[src/rtl/rc4_key_search_ctrl_if.sv]
// Control, status and per-core handshake bundle of the RC4 key-search controller.
// The controller uses the master view; the host/core side uses the slave view.
interface rc4_key_search_ctrl_if #(
    parameter int unsigned KEY_WIDTH   = 24,
    parameter int unsigned SEARCH_BITS = 22,
    parameter int unsigned NUM_CORES   = 4
);
    logic                           start;
    logic                           abort;
    logic [SEARCH_BITS-1:0]         key_lo;
    logic [SEARCH_BITS-1:0]         key_hi;
    logic [NUM_CORES-1:0]           core_start;
    logic [NUM_CORES*KEY_WIDTH-1:0] core_key;
    logic [NUM_CORES-1:0]           core_done;
    logic [NUM_CORES-1:0]           core_success;
    logic                           busy;
    logic                           found;
    logic                           exhausted;
    logic [KEY_WIDTH-1:0]           found_key;
    logic [SEARCH_BITS:0]           keys_tried;

    modport master (
        input  start, abort, key_lo, key_hi, core_done, core_success,
        output core_start, core_key, busy, found, exhausted, found_key, keys_tried
    );

    modport slave (
        output start, abort, key_lo, key_hi, core_done, core_success,
        input  core_start, core_key, busy, found, exhausted, found_key, keys_tried
    );
endinterface

[src/rtl/rc4_key_search_ctrl.sv]
// Sweeps a key range across NUM_CORES RC4 crack cores in lockstep rounds and stops on the
// first successful key (lowest core index wins within a round) or when the range runs out.
module rc4_key_search_ctrl #(
    parameter int unsigned KEY_WIDTH   = 24,
    parameter int unsigned SEARCH_BITS = 22,
    parameter int unsigned NUM_CORES   = 4
) (
    input  logic                 clk,
    input  logic                 reset,
    rc4_key_search_ctrl_if.master bus
);
    typedef logic [SEARCH_BITS:0] ext_t;

    typedef enum logic [2:0] {
        StIdle, StDispatch, StWait, StEval, StFound, StExhausted
    } state_e;

    state_e                         state_q, state_d;
    logic [SEARCH_BITS-1:0]         next_key_q, next_key_d;
    logic [SEARCH_BITS-1:0]         key_hi_q, key_hi_d;
    logic [NUM_CORES-1:0]           active_q, active_d;
    logic [NUM_CORES-1:0]           done_q, done_d;
    logic [NUM_CORES-1:0]           succ_q, succ_d;
    logic [NUM_CORES-1:0]           core_start_q, core_start_d;
    logic [NUM_CORES*KEY_WIDTH-1:0] core_key_q, core_key_d;
    logic                           busy_q, busy_d;
    logic                           found_q, found_d;
    logic                           exhausted_q, exhausted_d;
    logic [KEY_WIDTH-1:0]           found_key_q, found_key_d;
    ext_t                           keys_tried_q, keys_tried_d;

    logic [NUM_CORES-1:0]           accepted;
    ext_t                           tried_inc;
    ext_t                           next_step;
    logic [KEY_WIDTH-1:0]           win_key;
    logic                           load_round;
    ext_t                           cand;

    // Datapath terms that depend only on registered state and core inputs.
    always_comb begin
        accepted  = bus.core_done & active_q & ~done_q;
        tried_inc = '0;
        for (int unsigned i = 0; i < NUM_CORES; i++) begin
            tried_inc = tried_inc + ext_t'(accepted[i]);
        end
        // Scan downwards so the lowest succeeding index is the last one written.
        win_key = '0;
        for (int i = NUM_CORES - 1; i >= 0; i--) begin
            if (succ_q[i]) begin
                win_key = core_key_q[i*KEY_WIDTH +: KEY_WIDTH];
            end
        end
        next_step = ext_t'(next_key_q) + ext_t'(NUM_CORES);
    end

    always_comb begin
        state_d      = state_q;
        next_key_d   = next_key_q;
        key_hi_d     = key_hi_q;
        active_d     = active_q;
        done_d       = done_q;
        succ_d       = succ_q;
        core_start_d = '0;
        core_key_d   = core_key_q;
        found_d      = found_q;
        exhausted_d  = exhausted_q;
        found_key_d  = found_key_q;
        keys_tried_d = keys_tried_q;
        load_round   = 1'b0;
        cand         = '0;

        case (state_q)
            StIdle, StFound, StExhausted: begin
                if (bus.start) begin
                    key_hi_d     = bus.key_hi;
                    found_d      = 1'b0;
                    exhausted_d  = 1'b0;
                    keys_tried_d = '0;
                    if (bus.key_lo > bus.key_hi) begin
                        exhausted_d = 1'b1;
                        state_d     = StExhausted;
                    end else begin
                        next_key_d = bus.key_lo;
                        load_round = 1'b1;
                        state_d    = StDispatch;
                    end
                end
            end
            StDispatch: begin
                done_d  = '0;
                succ_d  = '0;
                state_d = StWait;
            end
            StWait: begin
                done_d       = done_q | accepted;
                succ_d       = succ_q | (accepted & bus.core_success);
                keys_tried_d = keys_tried_q + tried_inc;
                if (done_d == active_q) begin
                    state_d = StEval;
                end
            end
            StEval: begin
                if (|succ_q) begin
                    found_key_d = win_key;
                    found_d     = 1'b1;
                    state_d     = StFound;
                end else if (next_step > ext_t'(key_hi_q)) begin
                    exhausted_d = 1'b1;
                    state_d     = StExhausted;
                end else begin
                    next_key_d = next_step[SEARCH_BITS-1:0];
                    load_round = 1'b1;
                    state_d    = StDispatch;
                end
            end
            default: state_d = StIdle;
        endcase

        // Build the next round's active mask and keys; compare in SEARCH_BITS+1 bits so the
        // top of the range never wraps back to key 0.
        if (load_round) begin
            core_key_d = '0;
            for (int unsigned i = 0; i < NUM_CORES; i++) begin
                cand            = ext_t'(next_key_d) + ext_t'(i);
                core_start_d[i] = (cand <= ext_t'(key_hi_d));
                if (core_start_d[i]) begin
                    core_key_d[i*KEY_WIDTH +: KEY_WIDTH] = KEY_WIDTH'(cand[SEARCH_BITS-1:0]);
                end
            end
            active_d = core_start_d;
        end

        if (bus.abort && (state_q inside {StDispatch, StWait, StEval})) begin
            state_d      = StIdle;
            core_start_d = '0;
            found_d      = 1'b0;
            exhausted_d  = 1'b0;
        end

        busy_d = (state_d inside {StDispatch, StWait, StEval});
    end

    always_ff @(posedge clk) begin
        if (reset) begin
            state_q      <= StIdle;
            next_key_q   <= '0;
            key_hi_q     <= '0;
            active_q     <= '0;
            done_q       <= '0;
            succ_q       <= '0;
            core_start_q <= '0;
            core_key_q   <= '0;
            busy_q       <= 1'b0;
            found_q      <= 1'b0;
            exhausted_q  <= 1'b0;
            found_key_q  <= '0;
            keys_tried_q <= '0;
        end else begin
            state_q      <= state_d;
            next_key_q   <= next_key_d;
            key_hi_q     <= key_hi_d;
            active_q     <= active_d;
            done_q       <= done_d;
            succ_q       <= succ_d;
            core_start_q <= core_start_d;
            core_key_q   <= core_key_d;
            busy_q       <= busy_d;
            found_q      <= found_d;
            exhausted_q  <= exhausted_d;
            found_key_q  <= found_key_d;
            keys_tried_q <= keys_tried_d;
        end
    end

    assign bus.core_start = core_start_q;
    assign bus.core_key   = core_key_q;
    assign bus.busy       = busy_q;
    assign bus.found      = found_q;
    assign bus.exhausted  = exhausted_q;
    assign bus.found_key  = found_key_q;
    assign bus.keys_tried = keys_tried_q;
endmodule

[src/flat_wrapper.sv]
// flat-port wrapper written by rule: the top's interface ports become plain ports
module rc4_key_search_ctrl_flat 
#(
    parameter int unsigned KEY_WIDTH   = 24,
    parameter int unsigned SEARCH_BITS = 22,
    parameter int unsigned NUM_CORES   = 4
)
  (clk, reset, bus_start, bus_abort, bus_key_lo, bus_key_hi, bus_core_done, bus_core_success, bus_core_start, bus_core_key, bus_busy, bus_found, bus_exhausted, bus_found_key, bus_keys_tried);
  rc4_key_search_ctrl_if #(.KEY_WIDTH(KEY_WIDTH), .SEARCH_BITS(SEARCH_BITS), .NUM_CORES(NUM_CORES)) bus_i ();
  input  logic clk;
  input  logic reset;
  input wire logic [$bits(bus_i.start)-1:0] bus_start;
  input wire logic [$bits(bus_i.abort)-1:0] bus_abort;
  input wire logic [$bits(bus_i.key_lo)-1:0] bus_key_lo;
  input wire logic [$bits(bus_i.key_hi)-1:0] bus_key_hi;
  input wire logic [$bits(bus_i.core_done)-1:0] bus_core_done;
  input wire logic [$bits(bus_i.core_success)-1:0] bus_core_success;
  output wire logic [$bits(bus_i.core_start)-1:0] bus_core_start;
  output wire logic [$bits(bus_i.core_key)-1:0] bus_core_key;
  output wire logic [$bits(bus_i.busy)-1:0] bus_busy;
  output wire logic [$bits(bus_i.found)-1:0] bus_found;
  output wire logic [$bits(bus_i.exhausted)-1:0] bus_exhausted;
  output wire logic [$bits(bus_i.found_key)-1:0] bus_found_key;
  output wire logic [$bits(bus_i.keys_tried)-1:0] bus_keys_tried;
  assign bus_i.start = bus_start;
  assign bus_i.abort = bus_abort;
  assign bus_i.key_lo = bus_key_lo;
  assign bus_i.key_hi = bus_key_hi;
  assign bus_i.core_done = bus_core_done;
  assign bus_i.core_success = bus_core_success;
  assign bus_core_start = bus_i.core_start;
  assign bus_core_key = bus_i.core_key;
  assign bus_busy = bus_i.busy;
  assign bus_found = bus_i.found;
  assign bus_exhausted = bus_i.exhausted;
  assign bus_found_key = bus_i.found_key;
  assign bus_keys_tried = bus_i.keys_tried;
  rc4_key_search_ctrl #(.KEY_WIDTH(KEY_WIDTH), .SEARCH_BITS(SEARCH_BITS), .NUM_CORES(NUM_CORES)) u_core (.clk(clk), .reset(reset), .bus(bus_i));
endmodule
[config.mk]
export PLATFORM = asap7
export DESIGN_NAME = rc4_key_search_ctrl_flat
export DESIGN_NICKNAME = d
export VERILOG_FILES = /design/src/rtl/rc4_key_search_ctrl_if.sv /design/src/rtl/rc4_key_search_ctrl.sv /design/src/flat_wrapper.sv
export SDC_FILE = /design/constraint.sdc
export NUM_CORES = 1
export LEC_CHECK = 0
export BUFFER_PORTS_ARGS = -buffer_cell BUFx4_ASAP7_75t_R
export CAP_MARGIN = 20
export CORE_MARGIN = 0.75
export CORE_UTILIZATION = 43
export CORNER = TC
export CTS_CLUSTER_SIZE = 40
export DETAILED_ROUTE_END_ITERATION = 6
export HOLD_SLACK_MARGIN = 2.0
export PLACE_DENSITY_LB_ADDON = 0.3
export SLEW_MARGIN = 30
export SYNTH_ARGS = -nofsm -noshare
export SYNTH_HDL_FRONTEND = slang
export SYNTH_SLANG_ARGS = --single-unit
export TNS_END_PERCENT = 1
[constraint.sdc]
# times in ps, capacitances in fF
create_clock -name clk -period 2580 [get_ports clk]
set_input_delay 258 -clock clk [delete_from_list [all_inputs] [get_ports clk]]
set_output_delay 258 -clock clk [all_outputs]
set_load 1 [all_outputs]
==> impl_metrics.yaml, run 1 <==
hold_path:
  hold_class: "reg2reg"
  hp-start: "u_core.bus.core_key[79]$_SDFFE_PP0P_"
floorplanning:
  die_x_um: 23.58
  row_count: 81
  start_util: 0.4351
  placeableCoreArea_um2: 481.8
  die_y_um: 23.58
  dieArea_um2: 556.1
  ios: 206
routing:
  drt-total-wl_um: 5888
  drtIter0Drc: 443
  m3_length_um: 2611
  wl_per_cell_um: 2.919
  viasPerCell: 8.577
  vias: 17300
  dr_wl_m4_um: 761
  drt_pass1_iterations: 4
  drc: 0
  routedLengthm2_um: 2359
  postRouteAntennaNets: 0
clock_network:
  ctsHtreeMaxLevel: 4
  numCtsBuffers: 17
  cts_root_buf: "BUFx8"
  cts_hold_buf: 0
  worstSkewPairLatency_ps: 84
  ctsResizeCount: 0
  cts_tree: "done"
  postCtsSetupBuffers: 0
  cts.reportedPaths.clkPinSlew_ps: 16
  cts.path.max_buffers: 2
  clock_sinks: 199
cells_and_area:
  fin_util: 0.4906
  syn2layout_area_growth_pct: 12.75
  n_antenna_cell: 0
  drive_above_1_share: 0.3768
  finish.instance_area_um2: 236.4
  fin_cells: 2017
  nNetsFinal: 1901
synth:
  syn_area_um2: 209.7
  seq_area_frac_synth: 0.2768
  synth_area_per_cell_um2: 0.1218
  synthFlopType: "DFFHQNx1"
  postSynth.asyncResetShare: 0
  synth_warnings: 1
  synthDistinctLibCells: 48
  synthCells: 1722
  ys_ff_latch: 199
pwr:
  worst_ir_drop_vdd_mv: 0.9940
  power_mw: 0.3561
  power_density_nw_per_um2: 1506
  p_leak_nw: 223.1
job:
  cap_violations: 0
setup_path:
  crit_chain: "OR4x1 -> OR3x1 -> OR5x1 -> AOI21x1 -> AND4x2 -> AND5x2 -> OA211x2 -> AO21x2 -> AOI22x1 -> AOI22x1 -> AND3x1 -> NAND2x1 -> OA211x2 -> OR4x1 -> OR4x1 -> OR4x1 -> AO21x2 -> AND3x2 -> AO32x1"
  crit_start: "u_core.next_key_q[3]$_SDFF_PP0_"
  cp-start-kind: "flop"
  arrival_ps: 1162
  slowest_stage: "OR4x1"
  cp_top_family: "simple AND/OR/NAND/NOR gates"
  critPathKind: "reg2reg"
  cp.required_ps: 2654
  cp_max_fo: 34
  r2r_start: "u_core.next_key_q[3]$_SDFF_PP0_"
  end_kind: "flop"
  path_common_cell: "OR4x1"
  cpPeakStageDelay_ps: 90
  critPathBufInv: 0
timing:
  setup_ws_ps: 1493
  rsz0062_at_grt: "no"
  worst_pin_slew_ps: 201.6
  drv_slew: 0
  skew_ps: 8.522
  slew_headroom: 0.3700
  finalCriticalPeriod_ps: 1087
  timing.final.crit_share: 0.4215
  max_freq_mhz: 919.6
  hold_viol: 0
  setup_viol: 0
  holdWs_ps: 57.42
  tns_ps: 0
place:
  place_congestion: 0.6256
  dp_cells: 1985
  pre_cts_ws_ps: 1486
  portBuffers: 195
  placed_area_um2: 227.3
  dp_hpwl_um: 4620
grt:
  grt_pass1_vias: 14700
  overflow: 0
  grtUsageTotal: 0.1237
  grt_start_max_net_pins: 47
  grt_pass1_wl_um: 8571
status:
  status: "finished clean"
state kept, by name, summed over array words and instances, names as in the netlist:
| name | count |
|---|---|
| u_core.key_hi_q | 22 |
| u_core.succ_q | 4 |
| u_core.bus.keys_tried | 23 |
| u_core.bus.found | 1 |
| u_core.bus.busy | 1 |
| u_core.bus.exhausted | 1 |
| u_core.active_q | 4 |
| u_core.state_q | 3 |
| u_core.done_q | 4 |
| u_core.bus.core_key | 88 |
| u_core.bus.core_start | 4 |
| u_core.bus.found_key | 22 |
| u_core.next_key_q | 22 |
layout by cell type (no fill, tap or decap), types with 15 or more instances in the layout:
cell type,Yosys,routed
DFFHQNx1,199,199
AO22x1,21,21
XOR2x2,22,22
NAND2x1,66,66
BUFx16f,0,16
OR3x1,90,90
NOR2x1,57,57
AO21x1,87,87
AOI211x1,28,28
BUFx4,0,195
OAI22x1,25,25
OR2x2,28,28
OA211x2,73,73
AOI22x1,21,21
OR4x1,21,21
AO221x1,31,31
AOI21x1,48,48
OA21x2,87,87
AND3x1,51,51
AND2x2,116,116
AND4x1,19,19
MAJx2,15,15
XNOR2x2,75,75
AO32x1,62,62
INVx1,247,246
OAI21x1,26,26
cell families after synthesis:
kind of cell,synth area share
compound gates,0.3195
xor+xnor,0.07587
fa+ha+maj,0.01231
buf+inv,0.09687
flops,0.2768
other cells,0.0002086
simple gates,0.2185
cell type report:
cell class / instances / area, um2
Multi-Input combinational cell: 1155 / 131.3
Tap cell: 162 / 4.724
Clock inverter: 10 / 2.085
Sequential cell: 199 / 58.03
Clock buffer: 22 / 7.028
Fill cell: 2451 / 245.4
Timing Repair Buffer: 212 / 22.00
Tie cell: 10 / 0.4374
Inverter: 247 / 10.82
worst register-to-register path, delay by kind of cell (launching register included):
kind / cells / stage delay [ps]
AO/OA/AOI/OAI: 8 / 395
AND/OR/NAND/NOR: 11 / 600
flip-flops: 1 / 86
power by group:
part	switching (mW)	total, mW	leakage [nW]	internal (mW)
logic	0.0700	0.134	166	0.0641
registers	0.00968	0.117	44.2	0.107
clock network	0.0433	0.105	12.9	0.0618
total	0.123	0.356	223	0.233
path summary, 6_finish.rpt:
kind | end | slack, ps | cells past startpoint
max | u_core.bus.core_key[63]$_SDFFE_PP0P_ | 1493 | 19
min | u_core.bus.core_key[79]$_SDFFE_PP0P_ | 57 | 1
max reg2reg | u_core.bus.core_key[63]$_SDFFE_PP0P_ | 1493 | 19
min reg2reg | u_core.bus.core_key[79]$_SDFFE_PP0P_ | 57 | 1
cells in the mapped netlist (all sizes together) (20+ instances only):
library cell,count,area (um2)
AOI22,21,3.062
AOI21,48,5.599
AO21,90,7.917
AND4,20,2.056
OA211,73,8.515
OR4,21,2.143
AO221,31,4.520
OR3,90,7.873
AND3,52,4.564
NAND2,66,5.774
AOI211,28,4.899
OAI22,25,3.645
DFFHQN,199,58.03
OR2,28,2.449
XNOR2,77,12.38
OAI21,26,3.033
BUF,120,9.506
NOR2,57,4.986
XOR2,22,3.528
INV,247,10.80
AND2,116,10.15
AO22,21,2.756
AO32,62,7.232
OA21,87,8.879
layer usage:
metal  global-route usage  share of wire  vias up
M1                      -              -     6315
M7                      0              0        -
M5                0.02749          0.026        0
M6                      0              0        0
M2                 0.3145           0.40     9401
M4                0.03745           0.13      152
M3                 0.2272           0.44     1431
Note: power is estimated with default switching activity, not from simulation.
==> run 2: changes to the inputs <==
- clock period: 2580 -> 897 ps (I/O delays scaled with it)
==> run 2 against run 1 <==
Clock power grew to 2.6 times the previous value. Sequential share of layout area down 0.52 points. Final cell count increased by 2.9%. Maximum frequency grew 22%. Non-clock buffer count is 57 higher. Worst hold slack worse by 31 ps. Combinational power increased to 3.0 times the previous value. Design area grew 2.2%. Die area unchanged. Via count grew 1.4%. Sequential power grew to 2.8 times the previous value.
==> impl_metrics.yaml, run 2 (synthesis gave the netlist of run 1 again) <==
clock_network:
  cts.path.max_buffers: 2
  cts.reportedPaths.clkPinSlew_ps: 16
  clock_sinks: 199
  cts_tree: "done"
  worstSkewPairLatency_ps: 85
  numCtsBuffers: 17
  cts_root_buf: "BUFx8"
  cts_hold_buf: 0
  ctsHtreeMaxLevel: 4
floorplanning:
  placeableCoreArea_um2: 481.8
  die_y_um: 23.58
  row_count: 81
  die_x_um: 23.58
  ios: 206
  dieArea_um2: 556.1
  start_util: 0.4351
pwr:
  seqPwrFrac: 0.328
  switching_share: 0.3606
  power_density_nw_per_um2: 4159
  p_clk_frac: 0.271
  p_int_mw: 0.6421
  worst_ir_drop_vdd_mv: 4.573
  power.switching_mw: 0.3623
  p_comb_frac: 0.401
  p_leak_nw: 231.5
grt:
  overflow: 0
  grt_pass1_wl_um: 8701
  grt_start_max_net_pins: 108
  grt_pass1_vias: 14900
  grtUsageTotal: 0.1246
timing:
  worst_pin_slew_ps: 173.3
  setup_ws_ps: 2.628
  rsz0062_at_grt: "yes"
  holdWs_ps: 26.53
  timing.final.crit_share: 0.9971
  hold_viol: 0
  slew_headroom: 0.4585
  finalCriticalPeriod_ps: 894.4
  skew_ps: 8.958
  max_freq_mhz: 1118
  drv_slew: 0
  setup_viol: 0
setup_path:
  arrival_ps: 968
  r2r_start: "u_core.next_key_q[6]$_SDFF_PP0_"
  end_kind: "flop"
  cp-start-kind: "flop"
  ff2ff_setup_slack_ps: 3
  crit_start: "u_core.next_key_q[6]$_SDFF_PP0_"
  critPathKind: "reg2reg"
  ff2ff_path_depth: 20
  cp_max_fo: 12
  crit_end: "u_core.bus.core_key[64]$_SDFFE_PP0P_"
  rr_endpoint: "u_core.bus.core_key[64]$_SDFFE_PP0P_"
  cp.required_ps: 971
place:
  placed_area_um2: 231.2
  pre_cts_ws_ps: 1.527
  portBuffers: 195
  dp_hpwl_um: 4658
  place_congestion: 0.6171
routing:
  viasPerCell: 8.453
  drt_pass1_iterations: 4
  vias: 17540
  drtIter0Drc: 502
  drc: 0
  drt-total-wl_um: 5910
  postRouteAntennaNets: 0
  wl_per_cell_um: 2.848
hold_path:
  hold_class: "in2reg"
  hp-start: "bus_abort"
cells_and_area:
  nNetsFinal: 1959
  drive_above_1_share: 0.3973
  final_common_cell: "INVx1"
  finish.instance_area_um2: 241.6
  n_antenna_cell: 0
  largest_register_ff_count: 88
  fin_util: 0.5013
  layout.cells.most_common_list: "INVx1, DFFHQNx1, BUFx4"
  syn2layout_area_growth_pct: 15.22
job:
  cap_violations: 0
status:
  status: "finished clean"
run 2: critical path, stage by stage (launching register included):
cell and delay, ps:
DFFHQNx1 67, OR5x1 59, OR4x1 55, XNOR2x2 44, OR2x2 22, AND4x1 46, AND5x2 44, OA211x2 38
AOI21x1 28, BUFx3 30, OA211x2 34, OA21x2 27, OR5x1 48, OR4x1 57, OA211x2 40, OR4x1 42
OR4x1 38, OR4x1 41, AO21x2 40, AND3x4 40, AO32x1 37
run 2: what timing repair did:
| item | CTS | global route |
|---|---|---|
| setup buffers | 3 | 6 |
| setup endpoints to repair | 26 | 44 |
| pin swaps | 0 | 7 |
| cloned | 0 | 1 |
| gates resized for setup | 1 | 5 |
run 2: worst min-delay path by stage:
| stage | end | slack (ps) | depth (start not counted) |
|---|---|---|---|
| 2_1_floorplan | u_core.bus.core_key[91]$_SDFFE_PP0P_ | 53 | 1 |
| 3_3_place_gp | u_core.bus.core_key[52]$_SDFFE_PP0P_ | 56 | 1 |
| 3_5_place_dp | u_core.bus.core_key[52]$_SDFFE_PP0P_ | 56 | 1 |
| 4_1_cts | u_core.state_q[1]$_SDFF_PP0_ | 21 | 2 |
| 5_1_grt | u_core.state_q[1]$_SDFF_PP0_ | 24 | 2 |
| 6_report | u_core.state_q[1]$_SDFF_PP0_ | 27 | 2 |
run 2: power groups by stage:
stage,Combinational (mW),Sequential [mW],Clock (mW)
floorplan,0.312,0.333,0
global placement,0.393,0.338,0
detailed placement,0.396,0.338,0
CTS,0.398,0.329,0.274
global route,0.417,0.330,0.282
finish,0.403,0.330,0.272
run 2: metal layers:
| metal | vias to the layer above | track usage | routed length [um] |
|---|---|---|---|
| M6 | 0 | 0 | 5 |
| M1 | 6434 | - | - |
| M7 | - | 0 | 0 |
| M3 | 1307 | 0.2281 | 2650 |
| M2 | 9668 | 0.3268 | 2462 |
| M5 | 4 | 0.02185 | 112 |
| M4 | 127 | 0.03342 | 679 |
run 2: layout make-up:
type / count / area [um2]
Tap cell: 162 / 4.724
Multi-Input combinational cell: 1156 / 131.6
Clock inverter: 15 / 3.791
Fill cell: 2454 / 240.3
Sequential cell: 199 / 58.03
Timing Repair Buffer: 269 / 26.90
Inverter: 247 / 10.82
Tie cell: 10 / 0.4374
Clock buffer: 17 / 5.307
run 2: per-stage QoR:
stage | instances | TNS [ps] | power [mW]
2_1_floorplan | 1731 | 0 | 0.6447
3_3_place_gp | 2030 | 0 | 0.7309
3_5_place_dp | 2033 | 0 | 0.7344
4_1_cts | 2068 | 0 | 1.001
5_1_grt | 2075 | -11.02 | 1.029
6_report | 2075 | 0 | 1.005
